### src/rtl/bootrom_loader.sv
// Boot-time copy sequencer: copies COPY_WORDS words from the synchronous boot ROM into RAM,
// holding the core in reset until the copy is done. Optional BOOTROM_LOADER_CHECKSUM_EN adds a sum.
module bootrom_loader #(
    parameter int unsigned COPY_WORDS = 8192,
    parameter logic [31:0] SRC_BASE   = 32'h0000_0000,
    parameter logic [31:0] DST_BASE   = 32'h0000_0000
) (
    input  logic        clk,
    input  logic        rst,
    output logic [31:0] rom_addr,
    input  logic [31:0] rom_rd_data,
    output logic        ram_we,
    output logic [31:0] ram_addr,
    output logic [31:0] ram_wr_data,
    input  logic        ram_ready,
    input  logic        reload,
    output logic        cpu_rst,
    output logic        busy,
    output logic        done
`ifdef BOOTROM_LOADER_CHECKSUM_EN
    ,
    output logic [31:0] checksum
`endif
);

    // A zero-word copy still needs a legal one-bit counter.
    localparam int unsigned IDX_W = (COPY_WORDS == 0) ? 1 : $clog2(COPY_WORDS + 1);
    localparam logic [IDX_W-1:0] LAST_IDX = (COPY_WORDS == 0) ? '0 : IDX_W'(COPY_WORDS - 1);

    typedef enum logic [1:0] {
        StIdle,
        StRead,
        StWrite,
        StDone
    } state_e;

    state_e           state_q, state_d;
    logic [IDX_W-1:0] idx_q, idx_d;
    logic [31:0]      byte_off;

    always_ff @(posedge clk) begin
        if (rst) begin
            state_q <= StIdle;
            idx_q   <= '0;
        end else begin
            state_q <= state_d;
            idx_q   <= idx_d;
        end
    end

    always_comb begin
        state_d = state_q;
        idx_d   = idx_q;
        case (state_q)
            StIdle: begin
                state_d = (COPY_WORDS == 0) ? StDone : StRead;
            end
            StRead: begin
                state_d = StWrite;
            end
            StWrite: begin
                if (ram_ready) begin
                    if (idx_q == LAST_IDX) begin
                        state_d = StDone;
                        idx_d   = '0;
                    end else begin
                        state_d = StRead;
                        idx_d   = idx_q + IDX_W'(1);
                    end
                end
            end
            StDone: begin
                if (reload) begin
                    state_d = StIdle;
                    idx_d   = '0;
                end
            end
            default: begin
                state_d = StIdle;
                idx_d   = '0;
            end
        endcase
    end

    // ROM address is held through WRITE so its registered data stays stable during stalls.
    assign byte_off = 32'(idx_q) << 2;

    always_comb begin
        rom_addr    = SRC_BASE + byte_off;
        ram_addr    = DST_BASE + byte_off;
        ram_we      = (state_q == StWrite);
        ram_wr_data = (state_q == StWrite) ? rom_rd_data : 32'h0;
        cpu_rst     = (state_q != StDone);
        busy        = (state_q == StRead) || (state_q == StWrite);
        done        = (state_q == StDone);
    end

`ifdef BOOTROM_LOADER_CHECKSUM_EN
    logic [31:0] checksum_q;

    always_ff @(posedge clk) begin
        if (rst) begin
            checksum_q <= 32'h0;
        end else if ((state_q == StIdle) && (state_d == StRead)) begin
            checksum_q <= 32'h0;
        end else if (ram_we && ram_ready) begin
            checksum_q <= checksum_q + ram_wr_data;
        end
    end

    assign checksum = checksum_q;
`endif

endmodule

### config.mk
export PLATFORM = ihp-sg13g2
export DESIGN_NAME = bootrom_loader
export DESIGN_NICKNAME = d
export VERILOG_FILES = /design/src/rtl/bootrom_loader.sv
export SDC_FILE = /design/constraint.sdc
export NUM_CORES = 1
export LEC_CHECK = 0
export BUFFER_PORTS_ARGS = -buffer_cell sg13g2_buf_2
export CAP_MARGIN = 10
export CORE_MARGIN = 17
export CORE_UTILIZATION = 40
export DETAILED_ROUTE_END_ITERATION = 6
export PLACE_DENSITY = 0.87
export SLEW_MARGIN = 20
export SYNTH_ARGS = -nofsm -noshare
export SYNTH_HDL_FRONTEND = slang
export SYNTH_SLANG_ARGS = --single-unit
### constraint.sdc
create_clock -name clk -period 1.39 [get_ports clk]
set_input_delay 0.139 -clock clk [delete_from_list [all_inputs] [get_ports clk]]
set_output_delay 0.139 -clock clk [all_outputs]
set_load 0.1 [all_outputs]
* Word-level counts from Yosys, hierarchy flattened *
Index checks and enable logic that the tools add are counted.
W data, S select, Z words.

storage, ports and cells
  bits in latches = 0
  output and inout port bits = 100
  memories = 0
  register bits = 16
  RAM bits = 0
  ROM bits = 0
  logic and storage cells = 24
  input bits = 36

cells by class
  shift operators = 0
  add/subtract/negate cells = 1
  div/mod/pow operators = 0
  reduce and logical (&&, ||, !) cells = 5
  multiplexer cells = 9
  magnitude comparators = 0
  bitwise operators = 0
  $mul = 0
  equal/unequal tests = 7

operators with widths
  operator                 count
  $mux W14                 3
  $mux W32                 1
  $pmux W14 S2             1
  $add A14 B1 Y14 const B  1
  $eq A14 B13 Y1 const B   1
  $pmux W2 S4              1
  $mux W2                  3
  $eq A2 B2 Y1 const B     2
  $ne A2 B2 Y1 const B     2
  $reduce_and A3 Y1        1
  $eq A2 B1 Y1 const B     1
  $logic_not A2 Y1         1
  $ne A2 B1 Y1 const B     1
  $reduce_and A2 Y1        1
  $reduce_bool A2 Y1       1
  $logic_or A1 B1 Y1       1

* Longest topological paths before layout *
Gate-level depths: netlist of run 1.

  word-level depth = 4
  depth in mapped cells = 6
  gate-level depth less buffers = 4

* Worst setup path before layout of run 1 *
No wires, ideal clock.

  path type = reg-to-output
  start point = register state_q[0]
  end point = output ram_wr_data[22]
  path buffers = 3
  required time = 1251 ps
  arrival = 1325 ps
  cell stages (with the launch flop) = 6
  path slack = -74 ps
  cell sequence = dfrbpq_1 > buf_8 > nor2b_1 > buf_1 > buf_1 > and2_1

on the way
  word-level cells in the longest chain between the ends = 2

RTL lines
  element                   line  text
  start: declaration        37    state_e state_q, state_d;
  start signal: assignment  43    state_q <= StIdle;
  start signal: assignment  46    state_q <= state_d;
  $eq A2 B2 Y1              -
  named net ram_we          12    output logic ram_we,
  $mux W32                  92    ram_wr_data = (state_q == StWrite) ? rom_rd_data : 32'h0;
  end: declaration          14    output logic [31:0] ram_wr_data,

The timed path passes the listed nets, and every way through them passes these cells.

* Worst setup path after layout of run 1 *
  start point = register state_q[1]
  end point = output ram_wr_data[11]

on the way
  word-level cells in the longest chain between the ends = 2

RTL lines
  element       line
  $eq A2 B2 Y1  92
  $mux W32      92

Every way passes these cells.

==> impl_metrics.py, run 1 <==
metrics = {
    "run_status": {
        "status": "complete, no violations",
    },
    "hold_path": {
        "holdPathEnd": "idx_q[12]",
        "min_path_type": "in -> reg",
        "hp-start": "rst",
        "whs_path_depth": 2,
    },
    "worst_setup_path": {
        "slowest_delay_ns": 0.24,
        "crit_required_ns": 1.25,
        "path_class": "reg -> out",
        "cp_top_family": "buffers and inverters",
        "reg2reg_depth": 4,
        "crit_chain": "nor2b_2 > buf_1 > buf_2 > and2_1 > buf_4",
        "crit_slowest_cell": "dfrbpq_1",
        "reg2reg_from": "idx_q[1]",
        "worst-path-buf-inv": 3,
        "worst_ep_arrival_time_ns": 1.14,
        "path_max_fanout": 8,
        "rrSetupSlack_ns": 0.24,
        "cp-start-kind": "flop",
        "timing.rr.end": "idx_q[10]",
        "endpoint_kind": "primary output",
    },
    "clocking": {
        "cts-root-buf": "buf_4",
        "cts_hold_buf": 0,
        "cts_setup_buffers": 0,
        "clk_pin_slew_worst_paths_ns": 0.04,
        "ctsResizeCount": 1,
        "h-tree-depth": 2,
        "cts_tree": "done",
        "cts_buffer_depth": 2,
        "cts_inserted_buffers": 5,
        "clk-insertion-delay-late_ns": 0.18,
        "cts.sinks": 16,
    },
    "place": {
        "hpwl_mm": 6.46,
        "gp_congestion": 0.529,
        "port_buffers": 99,
    },
    "run": {
        "maxCapViolations": 0,
    },
    "pwr": {
        "peakVddDrop_v": 0.00587,
        "cellPowerDensity_nw_per_um2": 372,
        "p_leak_nw": 137,
    },
    "detailed_routing": {
        "top_layer_used": "Metal4",
        "metal4_length_um": 76,
        "wl_metal3_mm": 3.70,
        "wl_per_cell_um": 25.3,
        "drt_iter0_drc": 69,
        "vias_per_cell": 4.65,
        "vias": 1375,
        "wirelength_metal2_mm": 3.72,
        "drcViolationCount": 0,
        "routed_wl_mm": 7.49,
        "drtPass1Iterations": 4,
        "ant_nets": 0,
    },
    "sta": {
        "timing.setup.tns_ns": 0,
        "relSlewSlack_pct": 88.5,
        "finalCriticalPeriod_ns": 1.28,
        "grt_setup_unrepaired": "no",
        "drv_fanout": 0,
        "clock_skew_ns": 0.00186,
        "fmax_ghz": 0.783,
        "hold_violations": 0,
        "fin_crit_sh_pct": 91.9,
        "slew_viol_final": 0,
        "tightest_slew_ns": 0.289,
        "setup_viol": 0,
    },
    "cells_and_area": {
        "diodes": 0,
        "nNetsFinal": 334,
        "drive_above_1_share_pct": 36.5,
        "area_growth_pct": 69.4,
        "final_util_pct": 72.5,
    },
    "yosys": {
        "yosysSeqAreaShare_pct": 33.6,
        "synth_area_um2": 2330,
        "ys_ff_latch": 16,
        "yosysWarnings": 1,
        "yosys_most_used_dff": "dfrbpq_1",
        "synthCells": 188,
        "synthDistinctLibCells": 29,
        "syn_avg_cell_area_um2": 12.4,
    },
    "die": {
        "taps": 0,
        "die_area_um2": 12200,
        "die_w_um": 110,
        "fp.dieH_um": 110,
        "num_rows": 19,
        "core_area_um2": 5450,
        "start_util_pct": 42.8,
        "boundaryPins": 136,
    },
    "global_route": {
        "grt_max_degree": 9,
        "grt_pass1_wl_mm": 10.5,
        "antenna_found_initial": 0,
        "grt_pass1_vias": 1319,
        "overflow": 0,
        "track_usage_pct": 8.07,
    },
}
## placed cells by master, fill, tap and decap left out
cell      synthesis  routed
buf_2             0      75
tielo             1      36
and2_1           35      35
dfrbpq_1         16      16
tiehi             1      16
buf_16            0      16
buf_4             1      15
nand2_1           9       9
nor2_1            9       9
a21oi_1           9       9
buf_1            55       9
inv_1             7       7
xor2_1            6       6
nand4_1           6       6
nand3_1           5       5
o21ai_1           5       5
and4_1            3       3
or3_1             3       3
nand3b_1          2       2
nand2b_1          2       2
nor4_1            2       2
mux2_1            2       2
nor2b_2           0       1
and3_1            1       1
or2_1             1       1
mux2_2            1       1
xnor2_1           1       1
nor3_1            1       1
or4_1             1       1
a21o_1            1       1
## Yosys cell counts (3+ instances only)
master    count  area, um^2
nand2_1       9        65.3
nand3_1       5        45.4
and2_1       35         318
inv_1         7        38.1
nand4_1       6        65.3
nor2_1        9        65.3
o21ai_1       5        45.4
a21oi_1       9        81.6
or3_1         3        38.1
buf_1        55         399
dfrbpq_1     16         784
and4_1        3        43.5
xor2_1        6        87.1
## worst max path at each step
stage | from | to | slack (ns) | cells after the start
final | state_q[1] | ram_wr_data[11] | 0.11 | 5
after global routing | state_q[1] | ram_wr_data[11] | 0.02 | 5
after global placement | state_q[1] | ram_wr_data[9] | 0.23 | 5
after floorplan | state_q[0] | ram_wr_data[22] | -0.07 | 5
after detailed placement | state_q[1] | ram_wr_data[24] | 0.20 | 5
after CTS | state_q[1] | ram_wr_data[23] | 0.008 | 5
## layout make-up
type                       count  area (um^2)
multi-input combinational    106         1060
sequential                    16          784
clock buffer                   5         72.6
inverter                       7         38.1
tie                           52          377
fill                         242         1500
timing repair buffer         110         1620
## power breakdown
part	switching, W	internal [W]
logic	0.000449	0.000150
clock network	0.000104	0.000132
registers	0.00000560	0.000630
total	0.000558	0.000911
## stage by stage
step | hold slack (ns) | cells | power (W) | area, um^2 | setup WS, ns
after global placement | 0.299 | 291 | 0.00122 | 3820 | 0.226
after CTS | 0.132 | 296 | 0.00146 | 3890 | 0.00822
final | 0.138 | 296 | 0.00147 | 3950 | 0.112
after detailed placement | 0.304 | 291 | 0.00123 | 3820 | 0.201
after global routing | 0.140 | 296 | 0.00152 | 3950 | 0.0157
after floorplan | 0.192 | 238 | 0.00109 | 2690 | -0.0745
## worst reg2reg max path, delay by kind of cell, from the launching register on
| kind | cells | stage delay (ns) |
|---|---|---|
| flops | 1 | 0.25 |
| compound gates | 1 | 0.09 |
| simple gates | 3 | 0.68 |
## metal layers
| layer | GRT usage (%) | vias to the layer above |
|---|---|---|
| Metal2 | 19.5 | 610 |
| Metal4 | 0 | 0 |
| Metal1 | - | 739 |
| Metal5 | 0 | - |
| Metal3 | 13.5 | 26 |
## kinds of logic after synthesis
family / after synthesis / synth area share (%)
AND/OR/NAND/NOR: 81 / 32.6
buffers and inverters: 64 / 20.4
AO/OA/AOI/OAI: 15 / 5.99
flip-flops: 16 / 33.6
other: 2 / 0.623
XOR/XNOR: 7 / 4.36
multiplexers: 3 / 2.41
## registers in the layout, summed over array words and instances, names as in the netlist
register and cells:
state_q 2, idx_q 14
Note: power is estimated with default switching activity, not from simulation.
==> inputs of run 2 (changes only) <==
- CORE_UTILIZATION: 40 -> 41
- CTS_BUF_LIST: default -> sg13g2_buf_4
- PLACE_DENSITY: 0.87 -> 0.89
- RECOVER_POWER: default -> 25
==> run 2 against run 1 <==
Effect of this change: cell count unchanged; setup slack about the same; via count down 3.2%; total power down 2.8%; sequential share of layout area up 1.9 points; die area down 1.7%; count of clock-buffer cells in the layout unchanged; register-to-register slack about the same; sequential cell count unchanged; largest power group unchanged.
==> impl_metrics.py, run 2 (same netlist as run 1, synthesis figures left out) <==
metrics = {
    "cells_and_area": {
        "regMostFlops": "idx_q",
        "largest_reg_flops": 14,
        "final_common_cell": "buf_2",
        "top_regs": "idx_q x14, state_q x2",
        "final_util_pct": 66.9,
        "nNetsFinal": 334,
        "layout_common_cells": "72 x buf_2, 36 x tielo, 35 x and2_1, 28 x buf_1",
        "fin_area_um2": 3600,
        "drive_above_1_share_pct": 30.1,
        "diodes": 0,
        "area_growth_pct": 54.4,
    },
    "die": {
        "boundaryPins": 136,
        "fp.dieH_um": 109,
        "taps": 0,
        "start_util_pct": 43.4,
        "core_area_um2": 5380,
        "die_area_um2": 12000,
        "die_w_um": 109,
        "num_rows": 19,
    },
    "global_route": {
        "grt_pass1_wl_mm": 10.3,
        "grt_use_metal2_pct": 19.3,
        "grt_max_degree": 9,
        "grtUsagemetal3_pct": 13.6,
        "overflow": 0,
        "antenna_found_initial": 0,
        "track_usage_pct": 8.03,
        "grt.busiest_layer": "Metal2",
        "grt_pass1_vias": 1314,
        "use_metal4_pct": 0,
    },
    "sta": {
        "slew_viol_final": 0,
        "fin_crit_sh_pct": 91.9,
        "fmax_ghz": 0.783,
        "drv_fanout": 0,
        "clock_skew_ns": 0.00385,
        "hold_violations": 0,
        "finalCriticalPeriod_ns": 1.28,
        "setup_viol": 0,
        "tightest_slew_ns": 0.433,
        "holdWs_ns": 0.127,
        "relSlewSlack_pct": 82.7,
    },
    "detailed_routing": {
        "drcViolationCount": 0,
        "drt_iter0_drc": 63,
        "ant_nets": 0,
        "vias_per_cell": 4.50,
        "wl_per_cell_um": 24.4,
        "vias": 1331,
        "drtPass1Iterations": 4,
        "routed_wl_mm": 7.23,
    },
    "clocking": {
        "cts-root-buf": "buf_4",
        "clk_pin_slew_worst_paths_ns": 0.04,
        "cts.sinks": 16,
        "cts_buffer_depth": 2,
        "cts_tree": "done",
        "cts_inserted_buffers": 5,
        "clk-insertion-delay-late_ns": 0.18,
        "h-tree-depth": 2,
        "cts_hold_buf": 0,
    },
    "run_status": {
        "status": "complete, no violations",
    },
    "pwr": {
        "peakVddDrop_v": 0.00248,
        "cellPowerDensity_nw_per_um2": 397,
        "seqPwrFrac_pct": 44.6,
        "pwr-share-clk_pct": 16.2,
        "power.internal_w": 0.000879,
        "p_comb_share_pct": 39.2,
        "sw_frac_of_total_pct": 38.5,
        "p_sw_w": 0.000549,
        "p_leak_nw": 135,
    },
    "place": {
        "port_buffers": 99,
        "gp_congestion": 0.574,
        "hpwl_mm": 6.43,
        "placed_cell_area_um2": 3550,
    },
    "worst_setup_path": {
        "path_max_fanout": 8,
        "rrSetupSlack_ns": 0.23,
        "crit_required_ns": 1.25,
        "cp-start-kind": "flop",
        "path_class": "reg -> out",
        "endpoint_kind": "primary output",
        "worst_ep_arrival_time_ns": 1.14,
    },
    "run": {
        "maxCapViolations": 0,
    },
    "hold_path": {
        "min_path_type": "in -> reg",
    },
}
run 2: changes by cell type in the layout (fill, tap and decap cells not counted):
cell	previous run	this run
buf_16	16	8
buf_8	0	2
buf_1	9	28
buf_4	15	5
buf_2	75	72
run 2: per-stage QoR:
step                      std cells  setup slack, ns  TNS (ns)  total power (W)
after global routing            296         -0.00238  -0.00238          0.00148
after global placement          290            0.276         0          0.00119
final                           296            0.112         0          0.00143
after detailed placement        290            0.212         0          0.00119
after CTS                       295          0.00519         0          0.00143
after floorplan                 238          -0.0745    -0.670          0.00109
run 2: final cells by class:
| type | count | area (um^2) |
|---|---|---|
| fillers | 300 | 1780 |
| repair buffers | 110 | 1270 |
| multi-input cells | 106 | 1060 |
| flip-flops and latches | 16 | 784 |
| tie cells | 52 | 377 |
| clock buffers | 5 | 72.6 |
| inverters | 7 | 38.1 |
run 2: path summary, 6_finish.rpt:
kind	startpoint	endpoint	depth (start not counted)
min reg2reg	idx_q[13]	idx_q[13]	2
max reg2reg	idx_q[2]	idx_q[9]	4
min	rst	idx_q[12]	2
max	state_q[1]	ram_wr_data[22]	5
run 2: routing by layer:
| metal | wire length [um] | share of wire (%) |
|---|---|---|
| Metal3 | 3600 | 50 |
| Metal2 | 3570 | 49 |
| Metal5 | 0 | 0 |
| Metal4 | 69 | 0.95 |
run 2: power groups by stage:
stage / clock [W] / combinational [W] / sequential, W
after floorplan: 0 / 0.000447 / 0.000645
after global placement: 0 / 0.000547 / 0.000643
after detailed placement: 0 / 0.000551 / 0.000643
after CTS: 0.000239 / 0.000552 / 0.000636
after global routing: 0.000262 / 0.000579 / 0.000638
final: 0.000232 / 0.000559 / 0.000637
run 2: worst max-delay path: stages, from the launching register on:
cell and delay [ns]:
dfrbpq_1 0.25, nor2b_2 0.18, buf_1 0.09, buf_1 0.11, and2_1 0.11, buf_2 0.21
run 2: what timing repair did:
action,in CTS,in global routing
setup buffers,0,1
resized for setup,0,2
endpoints found under the setup margin,0,21
==> inputs of run 3 (changes only) <==
- CORE_UTILIZATION: 41 -> 44
- PLACE_DENSITY: 0.89 -> 0.95
- clock period: 1.39 -> 1.6 ns (I/O delays scaled with it)
==> run 3 against run 2 <==
Effect of this change: total power down 16%; largest cell class is now multi-input combinational cells; sequential share of layout area up 2.2 points; critical path type unchanged; setup slack better by 0.11 ns; combinational power down 20%; non-clock buffer count down 1; hold slack better by 0.031 ns; die area down 4.7%; cell count down 0.34%; design area down 9.3%; core utilization down 0.71 points.
==> impl_metrics.py, run 3 (same netlist as run 1, synthesis figures left out) <==
metrics = {
    "worst_setup_path": {
        "crit_required_ns": 1.44,
        "endpoint_kind": "primary output",
        "rrSetupSlack_ns": 0.42,
        "reg2reg_depth": 4,
        "worst_ep_arrival_time_ns": 1.22,
        "timing.rr.end": "idx_q[9]",
        "cp-start-kind": "flop",
        "path_max_fanout": 8,
        "path_class": "reg -> out",
        "reg2reg_from": "idx_q[3]",
    },
    "cells_and_area": {
        "final_common_cell": "buf_2",
        "final_cells": 295,
        "multi_input_area_um2": 1060,
        "drive_above_1_share_pct": 29.2,
        "layout_common_cells": "80 x buf_2, 36 x tielo, 35 x and2_1, 29 x buf_1",
        "nNetsFinal": 333,
        "largest_reg_flops": 14,
        "seq_area_um2": 784,
        "diodes": 0,
        "area_growth_pct": 40.1,
        "top_regs": "idx_q x14, state_q x2",
        "regMostFlops": "idx_q",
        "final_util_pct": 66.2,
        "fillers": 290,
    },
    "die": {
        "fp.dieH_um": 107,
        "die_area_um2": 11400,
        "num_rows": 18,
        "taps": 0,
        "die_w_um": 107,
        "start_util_pct": 47.3,
        "core_area_um2": 4930,
        "boundaryPins": 136,
    },
    "clocking": {
        "clk-insertion-delay-late_ns": 0.18,
        "cts_hold_buf": 0,
        "cts_inserted_buffers": 5,
        "cts_setup_buffers": 0,
        "cts-root-buf": "buf_4",
        "cts_buffer_depth": 2,
        "cts.sinks": 16,
        "clk_pin_slew_worst_paths_ns": 0.04,
        "h-tree-depth": 2,
        "cts_tree": "done",
        "ctsResizeCount": 0,
    },
    "detailed_routing": {
        "wl_per_cell_um": 23.0,
        "vias_per_cell": 4.49,
        "vias": 1324,
        "ant_nets": 0,
        "drtPass1Iterations": 4,
        "drt_iter0_drc": 94,
        "drcViolationCount": 0,
        "routed_wl_mm": 6.80,
    },
    "run_status": {
        "status": "complete, no violations",
    },
    "global_route": {
        "grt_max_degree": 9,
        "grt_pass1_wl_mm": 9.56,
        "overflow": 0,
        "antenna_found_initial": 0,
        "grt_pass1_vias": 1314,
        "track_usage_pct": 7.80,
    },
    "sta": {
        "drv_fanout": 0,
        "hold_violations": 0,
        "grt_setup_unrepaired": "no",
        "finalCriticalPeriod_ns": 1.38,
        "relSlewSlack_pct": 82.6,
        "tightest_slew_ns": 0.437,
        "clock_skew_ns": 0.00267,
        "fmax_ghz": 0.727,
        "timing.setup.tns_ns": 0,
        "setup_viol": 0,
        "slew_viol_final": 0,
        "fin_crit_sh_pct": 85.9,
    },
    "place": {
        "port_buffers": 99,
        "hpwl_mm": 6.01,
        "place_inst": 290,
        "gp_congestion": 0.516,
    },
    "hold_path": {
        "hp-start": "rst",
        "holdPathEnd": "state_q[0]",
        "min_path_type": "in -> reg",
        "whs_path_depth": 2,
    },
    "pwr": {
        "pwr-share-clk_pct": 16.9,
        "peakVddDrop_v": 0.00395,
        "cellPowerDensity_nw_per_um2": 368,
        "p_sw_w": 0.000469,
        "p_leak_nw": 117,
        "power.internal_w": 0.000733,
        "p_comb_share_pct": 37.2,
        "seqPwrFrac_pct": 45.9,
        "sw_frac_of_total_pct": 39.0,
    },
    "run": {
        "maxCapViolations": 0,
    },
}
[run 3: worst max-delay path by stage]
stage / from / endpoint / slack (ns)
2_1_floorplan: state_q[0] / ram_wr_data[22] / 0.11
3_3_place_gp: state_q[1] / ram_wr_data[27] / 0.46
3_5_place_dp: state_q[1] / ram_wr_data[8] / 0.43
4_1_cts: state_q[1] / ram_wr_data[29] / 0.22
5_1_grt: state_q[1] / ram_wr_data[8] / 0.12
6_report: state_q[1] / ram_wr_data[29] / 0.22
[run 3: critical path, stage by stage, from the launching register on]
cell,delay [ns]
dfrbpq_1,0.25
nor2b_1,0.14
buf_1,0.15
buf_1,0.17
and2_1,0.12
buf_2,0.21
[run 3: cell type report]
class | instances | area share [%]
multi-input cells | 106 | 32.4
tie cells | 52 | 11.6
inverters | 7 | 1.17
flip-flops and latches | 16 | 24.0
repair buffers | 109 | 28.7
clock buffers | 5 | 2.22
[run 3: power by group through the flow]
stage | sequential, W | clock (W) | combinational, W
after floorplan | 0.000560 | 0 | 0.000388
after global placement | 0.000557 | 0 | 0.000441
after detailed placement | 0.000558 | 0 | 0.000443
after CTS | 0.000552 | 0.000208 | 0.000444
after global routing | 0.000552 | 0.000226 | 0.000465
final | 0.000552 | 0.000203 | 0.000447
[run 3: layer usage]
layer	global-route usage, %	wire [um]
Metal5	0	0
Metal4	0	161
Metal3	13.0	3480
Metal2	18.9	3160
[run 3: through the flow]
| step | setup slack [ns] | instance area (um^2) | total power, W | hold slack [ns] |
|---|---|---|---|---|
| global placement | 0.456 | 3230 | 0.000998 | 0.291 |
| global route | 0.119 | 3270 | 0.00124 | 0.159 |
| finish | 0.225 | 3270 | 0.00120 | 0.158 |
| floorplan | 0.115 | 2690 | 0.000949 | 0.213 |
| detailed placement | 0.428 | 3230 | 0.00100 | 0.294 |
| CTS | 0.222 | 3300 | 0.00120 | 0.155 |
